===== config.mk =====
export PLATFORM = ihp-sg13g2
export DESIGN_NAME = queue_reader
export DESIGN_NICKNAME = d
export VERILOG_FILES = /design/src/rtl/queue_reader.sv
export SDC_FILE = /design/constraint.sdc
export NUM_CORES = 1
export LEC_CHECK = 0
export ABC_AREA = 1
export BUFFER_PORTS_ARGS = -buffer_cell sg13g2_buf_2
export CAP_MARGIN = 10
export CORE_AREA = 17 17 80 83
export DETAILED_ROUTE_END_ITERATION = 10
export DIE_AREA = 0 0 97 100
export GPL_TIMING_DRIVEN = 0
export PLACE_DENSITY_LB_ADDON = 0.2
export REMOVE_ABC_BUFFERS = 1
export SLEW_MARGIN = 20
export SYNTH_ARGS = -nofsm -noshare
export SYNTH_HDL_FRONTEND = slang
export SYNTH_SLANG_ARGS = --single-unit

===== constraint.sdc =====
create_clock -name clk0 -period 1.85 [get_ports clk0]
set_input_delay 0.0925 -clock clk0 [delete_from_list [all_inputs] [get_ports clk0]]
set_output_delay 0.0925 -clock clk0 [all_outputs]
set_load 0.05 [all_outputs]

===== src/rtl/queue_reader.sv =====
// Consumer-side pop controller: reserves local buffer space before each upstream pop
// so a stalled downstream never drops a response, and streams entries out in FIFO order.
module queue_reader #(
  parameter int WIDTH    = 8,
  parameter int BUF_BITS = 1
) (
  input  logic               clk0,
  input  logic               rst0,
  input  logic               flush,
  output logic               q_pop,
  input  logic               q_empty,
  input  logic               q_pop_resp,
  input  logic [WIDTH-1:0]   q_pop_data,
  output logic               out_valid,
  input  logic               out_ready,
  output logic [WIDTH-1:0]   out_data,
  output logic [BUF_BITS:0]  occupancy
);

  localparam int BUF_DEPTH = 2 ** BUF_BITS;
  localparam int PW        = BUF_BITS + 1;
  localparam int CW        = BUF_BITS + 2;

  logic [WIDTH-1:0] mem [BUF_DEPTH];
  logic [PW-1:0]    head;
  logic [PW-1:0]    tail;
  logic             inflight;
  logic             discard;
  logic             deq;
  logic             capture;
  logic             full;
  logic [CW-1:0]    committed;

  assign occupancy = tail - head;
  assign full      = (tail[BUF_BITS] != head[BUF_BITS]) &&
                     (tail[BUF_BITS-1:0] == head[BUF_BITS-1:0]);
  assign out_valid = (occupancy != '0);
  assign out_data  = mem[head[BUF_BITS-1:0]];

  // A dequeue in the flush cycle is ignored; q_pop is forced low then anyway.
  assign deq = out_valid & out_ready & ~flush;

  // Slots already promised: buffered entries plus the response still in flight,
  // less the one leaving this cycle. One extra bit keeps the sum from wrapping.
  assign committed = {1'b0, occupancy} + CW'(inflight) - CW'(deq);
  assign q_pop     = ~rst0 & ~flush & ~q_empty & (committed < CW'(BUF_DEPTH));

  assign capture = inflight & q_pop_resp & ~discard & ~flush;

  always_ff @(posedge clk0) begin
    if (rst0) begin
      head     <= '0;
      tail     <= '0;
      inflight <= 1'b0;
      discard  <= 1'b0;
    end else begin
      inflight <= q_pop;
      discard  <= (flush & inflight) | (discard & inflight & ~q_pop_resp);
      if (flush) begin
        head <= '0;
        tail <= '0;
      end else begin
        if (capture) tail <= tail + PW'(1);
        if (deq)     head <= head + PW'(1);
      end
    end
  end

  // NOTE: the entry storage is deliberately left out of reset; out_valid masks stale contents.
  always_ff @(posedge clk0) begin
    if (capture && !rst0) mem[tail[BUF_BITS-1:0]] <= q_pop_data;
  end

  a_resp_needs_pop: assert property (@(posedge clk0) disable iff (rst0)
    !(q_pop_resp && !inflight));

  a_no_overflow: assert property (@(posedge clk0) disable iff (rst0)
    !(capture && full && !deq));

endmodule


[Word-level counts from Yosys, hierarchy flattened]
Memory sizes are Yosys's and may differ from the RTL's. A register that Yosys moved wholly into a read port is not among the register bits.
Index checks and enable logic that the tools add are counted.
W data, S select, Z words.
Cells by class
  $lt $le $gt $ge: 1
  bitwise gates (word level): 17
  add/sub/neg operators: 5
  reductions and logical operators: 4
  mux-type cells: 4
Operators with widths (count)
  $and A1 B1 Y1: 11
  $not A1 Y1: 5
  $add A2 B1 Y2 const B: 2
  $mux W1: 4
  $add A2 B1 Y3: 1
  $lt A3 B2 Y1 const B: 1
  $sub A3 B1 Y3: 1
  $reduce_bool A2 Y1: 1
  $reduce_or A2 Y1: 1
  $sub A2 B2 Y2: 1
  $logic_and A1 B1 Y1: 1
  $logic_not A1 Y1: 1
  $or A1 B1 Y1: 1
Word-level totals
  input port bits: 14
  memories: 1
  register bits after elaboration: 6
  bits in writable memories: 16
Memory list
  mem: words 2, bits a word 8, rd ports 1, clocked after memory_dff 1, wr ports 1, RTL line 24  | logic [WIDTH-1:0] mem [BUF_DEPTH];

[Depth between registers and ports, before layout]
Gate-level depths: netlist of run 1.
  depth after elaboration: 7
  mapped depth: 7
  gate-level depth less buffers: 7

[Worst setup path after synthesis of run 1]
Ideal clock, no wire load.
  kind: register to register
  start point: register tail[0]
  end point: register with a tool-made name
  stages on the path, launching flop included: 6
  library setup time: 0.125 ns
  period minus slack after synthesis: 0.997 ns
  slack: 0.853 ns
  buffers on the path: 0
  arrival time: 0.872 ns
  cell sequence: dfrbpq_1 -> xnor2_1 -> nand2_1 -> nand2_1 -> nand2_1 -> a21oi_1
RTL lines
  start: declaration: RTL line 26  | logic [PW-1:0] tail;
  start signal: assignment: RTL line 63  | if (capture) tail <= tail + PW'(1);

[Worst setup path in the final report of run 1]
  start point: register head[1]
  end point: output q_pop
Between the ends
  longest elaborated chain between the ends: 7
  elaborated cells on any way between the ends: 8
  classes of those cells: add/sub: 3; order compare: 1; bitwise: 3; reduce/logical: 1
RTL lines
  start: declaration: RTL line 25  | logic [PW-1:0] head;
  start signal: assignment: RTL line 64  | if (deq) head <= head + PW'(1);
  $sub A2 B2 Y2 *: RTL line 34  | assign occupancy = tail - head;
  $reduce_bool A2 Y1: RTL line 37  | assign out_valid = (occupancy != '0);
  $and A1 B1 Y1 (2 in a row): RTL line 41  | assign deq = out_valid & out_ready & ~flush;
  $sub A3 B1 Y3 *: RTL line 45  | assign committed = {1'b0, occupancy} + CW'(inflight) - CW'(deq);
  $lt A3 B2 Y1 *: RTL line 46  | assign q_pop = ~rst0 & ~flush & ~q_empty & (committed < CW'(BUF_DEPTH));
  $and A1 B1 Y1 *: RTL line 46
  end: declaration: RTL line 10  | output logic q_pop,
Mark *: on every way between the ends. The rest lies on a longest branch, timed or not.

==> impl_metrics.env, run 1 <==
export IMPL_antenna_found_initial=0
export IMPL_dp_hpwl_um=2670
export IMPL_place_congestion=0.5427
export IMPL_worstPathRequired_ps=1760
export IMPL_synth_most_common_cell="nand2_1"
export IMPL_critical_path_class="flip-flop to output pin"
export IMPL_place_ws_ps=893.1
export IMPL_setup_ws_ps=720.8
export IMPL_synth_distinct_cells=18
export IMPL_via_per_inst=4.798
export IMPL_drt_wl_total_um=3321
export IMPL_timing_final_crit_share=0.6104
export IMPL_hold_viol_final=0
export IMPL_hp_class="input pin to flip-flop"
export IMPL_reg2reg_slack_ps=900
export IMPL_r2r_start="discard$_SDFF_PP0_"
export IMPL_clock_root_buffer="buf_2"
export IMPL_htreeDepth=2
export IMPL_grt_first_pass_wirelength_um=5414
export IMPL_synth_commonest_cells="25 x nand2_1, 23 x dfrbpq_1, 18 x inv_1, 18 x o21ai_1, 9 x nor2_1"
export IMPL_clkLatencyLatePin_ps=200
export IMPL_area_growth_pct=20.62
export IMPL_grt_pass1_vias=888
export IMPL_fin_setup_tns_ps=0
export IMPL_firstDrtPassIters=4
export IMPL_maxCapViolCount=0
export IMPL_antenna_cells=0
export IMPL_cts_hold_buf=0
export IMPL_synth_top_area_share=0.5520
export IMPL_power_density_nw_per_um2=412.0
export IMPL_die_x_um=97
export IMPL_rr_endpoint="mem[1][3]$_DFFE_PP_"
export IMPL_rsz0062_at_grt="no"
export IMPL_whs_ps=77.36
export IMPL_ys_top_cells_by_area="dfrbpq_1 55%, nand2_1 8.9%, o21ai_1 8.0%"
export IMPL_die_y_um=100
export IMPL_worstHoldStart="q_pop_data[4]"
export IMPL_start_kind="flip-flop"
export IMPL_worstHoldPathCells=3
export IMPL_synth_compound_area_frac=0.09778
export IMPL_status="finished, final reports clean"
export IMPL_vias=854
export IMPL_ys_flop_type="dfrbpq_1"
export IMPL_die_area_um2=9700
export IMPL_slew_viol_final=0
export IMPL_cts_tree="done"
export IMPL_fmax_mhz=885.6
export IMPL_cts_resized_gates=0
export IMPL_clk_path_buf_depth=2
export IMPL_synthSimpleGateAreaFrac=0.1698
export IMPL_antenna_left=0
export IMPL_muxShareOfSynthArea=0.07111
export IMPL_max_slew_worst_pin_slew_ps=245.8
export IMPL_drv_fanout=0
export IMPL_synth_warnings=1
export IMPL_start_util=0.5409
export IMPL_reg2reg_depth=6
export IMPL_synth_cells=124
export IMPL_post_cts_repair_setup_buffers=0
export IMPL_power_leakage_nw=89.85
export IMPL_cts_sinks=23
export IMPL_layout_nets=193
export IMPL_cp_max_fo=4
export IMPL_post_route_drc_count=0
export IMPL_grt_max_degree=9
export IMPL_min_period_ps=1129
export IMPL_synth_area_um2=2041
export IMPL_syn_avg_cell_area_um2=16.46
export IMPL_synth_area_leader_cell="dfrbpq_1"
export IMPL_critPathArrivalTime_ps=1040
export IMPL_path_clk_slew_ps=70
export IMPL_max_slew_margin=0.9020
export IMPL_io_pins=26
export IMPL_coreArea_um2=3774
export IMPL_synth_xor_area_share=0.03556
export IMPL_min_to="mem[1][4]$_DFFE_PP_"
export IMPL_drive_above_1_share=0.1910
export IMPL_synth_seq_cells=23
export IMPL_io_buffers=25
export IMPL_ys_seq_area_frac=0.5520
export IMPL_fp_row_count=16
export IMPL_end_kind="output pin"
export IMPL_overflow=0
export IMPL_fill_cells=206
export IMPL_grt_total_usage=0.05304
export IMPL_wl_per_cell_um=18.66
export IMPL_vdd_ir_drop_max_mv=2.483
export IMPL_cts_buffers=5
export IMPL_setup_viol=0
export IMPL_finClkSkew_ps=6.055
export IMPL_post_route_util=0.6524
export IMPL_drt_iter0_drc=58
export IMPL_synth_comb_area_leader="simple AND/OR/NAND/NOR gates"
export IMPL_taps=0
per-stage QoR:
step | std cells | cell area [µm²] | total power [mW]
global placement | 168 | 2382 | 0.8677
detailed placement | 172 | 2411 | 0.8719
global route | 178 | 2462 | 1.058
CTS | 178 | 2462 | 1.021
finish | 178 | 2462 | 1.015
floorplan | 143 | 2156 | 0.8289
registers in the layout, summed over array words and instances (netlist names), named ones only:
register,flops
mem,16
head,2
tail,2
discard,1
inflight,1
critical path, stage by stage, from the launching register on:
cell and delay [ps]:
dfrbpq_1 260, xnor2_1 130, nand2_1 80, nand3_1 60
nand2_1 80, nor2_1 70, buf_2 150
worst max path at each step:
stage,startpoint,end,slack (ps),depth (start not counted)
finish,head[1]$_SDFFE_PP0P_,q_pop,720,6
global route,head[1]$_SDFFE_PP0P_,q_pop,590,6
CTS,head[1]$_SDFFE_PP0P_,q_pop,710,6
detailed placement,flush,mem[1][7]$_DFFE_PP_,890,7
global placement,flush,mem[1][5]$_DFFE_PP_,890,6
floorplan,tail[0]$_SDFFE_PP0P_,flip-flop,850,5
cell type report:
type,instances,area (µm²),share of cell area
Multi-Input combinational cell,79,763.9,0.3102
Sequential cell,23,1127,0.4576
Timing Repair Buffer,29,255.8,0.1039
Tie cell,23,166.9,0.06780
Clock buffer,5,45.36,0.01842
Clock inverter,1,5.443,0.002211
Inverter,18,97.98,0.03979
cells by family (layout without fill, tap and decap cells):
family | Yosys count | after routing
other | 1 | 23
xor gates and xnor gates | 5 | 5
and+or+nand+nor | 44 | 44
buffers and inverters | 21 | 53
DFF | 23 | 23
muxes | 8 | 8
AOI/OAI and AO/OA | 22 | 22
metal layers:
metal,global-route usage,wire (µm),vias up
Metal1,-,-,497
Metal2,0.1524,2035,352
Metal3,0.07216,1259,5
Metal4,0,25,0
Metal5,0,0,-
report_power, final:
group,internal (mW),switching (mW)
clock,0.0557,0.0995
sequential,0.710,0.0101
combinational,0.0483,0.0906
cells in the final DEF (no fill, tap or decap), drive strengths merged:
cell type,n
buf,34
mux2,8
inv,19
tiehi,23
nand2,27
o21ai,18
xor2,2
nor2b,1
nor2,10
nor3,2
dfrbpq,23
a21oi,4
xnor2,3
nand3,4
Power figures use the tool's default switching activity.
==> run 2, diff against run 1 <==
CORE_AREA = default   (was 17 17 80 83)
CORE_MARGIN = 17   (was default)
CORE_UTILIZATION = 48   (was default)
DIE_AREA = default   (was 0 0 97 100)
clock period = 1.02 ns   (was 1.85 ns; I/O delays follow)
==> impl_metrics.env, run 2 (synthesis gave the netlist of run 1 again) <==
export IMPL_status="finished, final reports clean"
export IMPL_place_ws_ps=81.26
export IMPL_coreArea_um2=3919
export IMPL_power_density_nw_per_um2=716.2
export IMPL_htreeDepth=2
export IMPL_via_per_inst=4.774
export IMPL_cts_sinks=23
export IMPL_whs_ps=43.01
export IMPL_rsz0062_at_grt="yes"
export IMPL_grt_pass1_vias=921
export IMPL_grt_first_pass_wirelength_um=5493
export IMPL_timing_final_crit_share=0.9607
export IMPL_place_congestion=0.5425
export IMPL_path_clk_slew_ps=70
export IMPL_place_inst=172
export IMPL_overflow=0
export IMPL_final_cell_mix="31 x buf_2, 23 x tiehi, 20 x nand2_1"
export IMPL_vdd_ir_drop_max_mv=6.073
export IMPL_clk_path_buf_depth=2
export IMPL_clock_root_buffer="buf_2"
export IMPL_cts_hold_buf=0
export IMPL_firstDrtPassIters=4
export IMPL_cts_buffers=5
export IMPL_grt_total_usage=0.05256
export IMPL_die_y_um=99.21
export IMPL_min_period_ps=979.9
export IMPL_worstPathRequired_ps=970
export IMPL_grt_max_degree=9
export IMPL_drt_iter0_drc=41
export IMPL_taps=0
export IMPL_wl_per_cell_um=18.81
export IMPL_post_route_util=0.6574
export IMPL_critical_path_class="flip-flop to output pin"
export IMPL_max_slew_margin=0.9067
export IMPL_dp_hpwl_um=2771
export IMPL_start_kind="flip-flop"
export IMPL_vias=888
export IMPL_start_util=0.5208
export IMPL_fp_row_count=16
export IMPL_finClkSkew_ps=7.289
export IMPL_io_buffers=25
export IMPL_antenna_cells=0
export IMPL_die_area_um2=9843
export IMPL_max_slew_worst_pin_slew_ps=233.9
export IMPL_critPathArrivalTime_ps=930
export IMPL_drt_wl_total_um=3499
export IMPL_power_leakage_nw=92.15
export IMPL_fill_cells=215
export IMPL_die_x_um=99.21
export IMPL_maxCapViolCount=0
export IMPL_stdcell_count=186
export IMPL_hp_class="input pin to flip-flop"
export IMPL_post_route_drc_count=0
export IMPL_hold_viol_final=0
export IMPL_cp_max_fo=3
export IMPL_final_common_cell="buf_2"
export IMPL_end_kind="output pin"
export IMPL_area_growth_pct=26.22
export IMPL_antenna_found_initial=0
export IMPL_largest_reg_flops=16
export IMPL_io_pins=26
export IMPL_layout_nets=201
export IMPL_setup_ws_ps=40.09
export IMPL_fmax_mhz=1021
export IMPL_clkLatencyLatePin_ps=190
export IMPL_cts_tree="done"
export IMPL_drv_fanout=0
export IMPL_setup_viol=0
export IMPL_antenna_left=0
export IMPL_slew_viol_final=0
export IMPL_drive_above_1_share=0.2581
[run 2: cell count changes in the layout (fill, tap and decap cells not counted), moves of 2 or more]
cell / delta
nand2_2: +5
buf_1: +6
nor2_1: -2
dfrbpq_1: -4
dfrbpq_2: +4
nand2_1: -5
nor2_2: +2
[run 2: power by group]
group          total (mW)  switching [mW]  internal (mW)
logic               0.258           0.168         0.0908
registers            1.31          0.0189           1.29
clock network       0.279           0.178          0.101
total                1.85           0.365           1.48
[run 2: critical path, stage by stage (launching register included)]
cell,delay [ps]
dfrbpq_2,220
xor2_1,130
nand2_2,80
nand3_1,70
nand2_2,60
nor2_2,70
buf_8,100
[run 2: worst paths after layout]
check / endpoint / slack [ps] / from / cells after the start
setup / recovery: q_pop / 40 / head[1]$_SDFFE_PP0P_ / 6
hold / removal: mem[0][7]$_DFFE_PP_ / 40 / q_pop_data[7] / 3
hold reg to reg: mem[0][3]$_DFFE_PP_ / 300 / mem[0][3]$_DFFE_PP_ / 2
setup reg to reg: mem[1][6]$_DFFE_PP_ / 100 / discard$_SDFF_PP0_ / 6
[run 2: per-layer routing]
metal	global-route usage	vias to the layer above	routed length (µm)
Metal2	0.1491	365	2101
Metal4	0	0	84
Metal1	-	512	-
Metal3	0.07105	11	1312
Metal5	0	-	0
[run 2: metrics by stage]
step	power [mW]	TNS (ps)	cell area, µm²
after CTS	1.857	0	2515
after floorplan	1.503	0	2156
after global routing	1.910	-40.45	2576
after global placement	1.574	0	2382
after detailed placement	1.583	0	2411
final	1.845	0	2576
[run 2: cell type report]
| cell class | count | area [µm²] | area share |
|---|---|---|---|
| Clock buffer | 5 | 45.36 | 0.01761 |
| Multi-Input combinational cell | 79 | 794.7 | 0.3085 |
| Sequential cell | 23 | 1134 | 0.4401 |
| Clock inverter | 1 | 5.443 | 0.002113 |
| Timing Repair Buffer | 37 | 332.0 | 0.1289 |
| Tie cell | 23 | 166.9 | 0.06479 |
| Inverter | 18 | 97.98 | 0.03803 |
[run 2: repair_timing]
item	CTS	global route
pin swaps	1	4
endpoints found under the setup margin	1	9
setup buffers	1	7
gates resized for setup	12	4
endpoints found under the hold margin	0	0
==> run 3, diff against run 2 <==
ABC_CLOCK_PERIOD_IN_PS = 1020   (was default)
BUFFER_PORTS_ARGS = -buffer_cell sg13g2_buf_4   (was -buffer_cell sg13g2_buf_2)
==> impl_metrics.env, run 3 (synthesis gave the netlist of run 1 again) <==
export IMPL_status="finished, final reports clean"
export IMPL_max_slew_margin=0.9067
export IMPL_min_period_ps=1004
export IMPL_hp_class="input pin to flip-flop"
export IMPL_dp_hpwl_um=2764
export IMPL_vias=950
export IMPL_slowest_stage="dfrbpq_2"
export IMPL_max_slew_worst_pin_slew_ps=234.0
export IMPL_io_pins=26
export IMPL_clkLatencyLatePin_ps=200
export IMPL_via_per_inst=5.053
export IMPL_multi_input_area_um2=794.7
export IMPL_taps=0
export IMPL_slew_viol_final=0
export IMPL_fill_cells=181
export IMPL_drive_above_1_share=0.2500
export IMPL_end_kind="output pin"
export IMPL_grt_max_degree=9
export IMPL_coreArea_um2=3919
export IMPL_crit_family="simple AND/OR/NAND/NOR gates"
export IMPL_finalPower_mw=1.887
export IMPL_timing_final_crit_share=0.9842
export IMPL_largest_reg_flops=16
export IMPL_antenna_cells=0
export IMPL_cts_tree="done"
export IMPL_power_density_nw_per_um2=693.7
export IMPL_setup_viol=0
export IMPL_firstDrtPassIters=4
export IMPL_place_congestion=0.5246
export IMPL_grt_total_usage=0.05245
export IMPL_start_kind="flip-flop"
export IMPL_path_clk_slew_ps=70
export IMPL_place_inst=172
export IMPL_layout_nets=203
export IMPL_clk_path_buf_depth=2
export IMPL_regArea_um2=1134
export IMPL_grt_first_pass_wirelength_um=5378
export IMPL_drv_fanout=0
export IMPL_clock_root_buffer="buf_2"
export IMPL_drt_iter0_drc=24
export IMPL_crit_top_cell="nand2_2"
export IMPL_critical_path_class="flip-flop to output pin"
export IMPL_cts_sinks=23
export IMPL_place_ws_ps=71.67
export IMPL_io_buffers=25
export IMPL_stdcell_count=188
export IMPL_setup_ws_ps=16.09
export IMPL_maxCapViolCount=0
export IMPL_antenna_found_initial=0
export IMPL_final_area_um2=2720
export IMPL_final_cell_mix="24 x buf_4, 23 x tiehi, 20 x nand2_1"
export IMPL_crit_path_max_incr_delay_ps=220
export IMPL_area_growth_pct=33.24
export IMPL_start_util=0.5208
export IMPL_path_cells="xnor2_1 -> nand2_2 -> nand3_1 -> nand2_2 -> nor2_2 -> buf_8"
export IMPL_vdd_ir_drop_max_mv=3.274
export IMPL_path_buf_inv=1
export IMPL_dpl_instance_area_um2=2547
export IMPL_overflow=0
export IMPL_die_x_um=99.21
export IMPL_cts_hold_buf=0
export IMPL_final_common_cell="buf_4"
export IMPL_htreeDepth=2
export IMPL_post_route_drc_count=0
export IMPL_worstPathRequired_ps=970
export IMPL_power_leakage_nw=91.52
export IMPL_finClkSkew_ps=6.665
export IMPL_wl_per_cell_um=18.94
export IMPL_antenna_left=0
export IMPL_drt_wl_total_um=3561
export IMPL_rsz0062_at_grt="yes"
export IMPL_critPathArrivalTime_ps=950
export IMPL_cp_max_fo=3
export IMPL_cts_buffers=5
export IMPL_die_y_um=99.21
export IMPL_hold_viol_final=0
export IMPL_die_area_um2=9843
export IMPL_fp_row_count=16
export IMPL_grt_pass1_vias=935
export IMPL_fmax_mhz=996.1
==> run 3: cell types whose count changed in the layout (fill, tap and decap cells not counted), sizes merged <==
cell | before | now
buf | 42 | 44
==> run 3: worst paths after layout <==
check,slack [ps],start,cells past startpoint,endpoint
min,30,q_pop_data[0],3,mem[0][0]$_DFFE_PP_
max,20,head[1]$_SDFFE_PP0P_,6,q_pop
max reg2reg,80,head[0]$_SDFFE_PP0P_,6,flip-flop
min reg2reg,300,mem[0][3]$_DFFE_PP_,2,mem[0][3]$_DFFE_PP_
==> run 3: through the flow <==
stage / TNS, ps / utilization / hold slack (ps)
floorplan: 0 / - / 172.7
global placement: 0 / 0.6426 / 240.7
detailed placement: 0 / 0.6500 / 246.2
CTS: 0 / 0.6704 / 24.35
global route: -94.67 / 0.6940 / 14.05
finish: 0 / 0.6940 / 31.06
==> run 3: cell type report <==
class | count | share of cell area
multi-input combinational | 79 | 0.2922
tie | 23 | 0.06137
inverter | 18 | 0.03602
sequential | 23 | 0.4169
clock buffer | 5 | 0.01668
timing repair buffer | 39 | 0.1748
clock inverter | 1 | 0.002001
==> run 3: timing repair <==
action,in CTS,in global routing
endpoints found under the setup margin,2,6
setup buffers,0,10
pin swaps,0,6
gates resized for setup,8,6
cloned,0,0
==> run 3: where the power goes <==
part           internal [mW]  switching (mW)  total, mW
logic                  0.125           0.169      0.294
registers               1.29          0.0191       1.31
clock network          0.101           0.184      0.285
total                   1.51           0.373       1.89
==> run 3: metal layers <==
layer / share of wire / global-route usage / wire length [µm]
Metal5: 0.012 / 0 / 41
Metal4: 0.0051 / 0 / 18
Metal3: 0.37 / 0.07296 / 1300
Metal2: 0.62 / 0.1461 / 2200
==> run 3: tightest hold or removal path: cells and delay by family <==
family,cells,cell delay [ps]
buffers and inverters,2,100
AO/OA/AOI/OAI,1,60
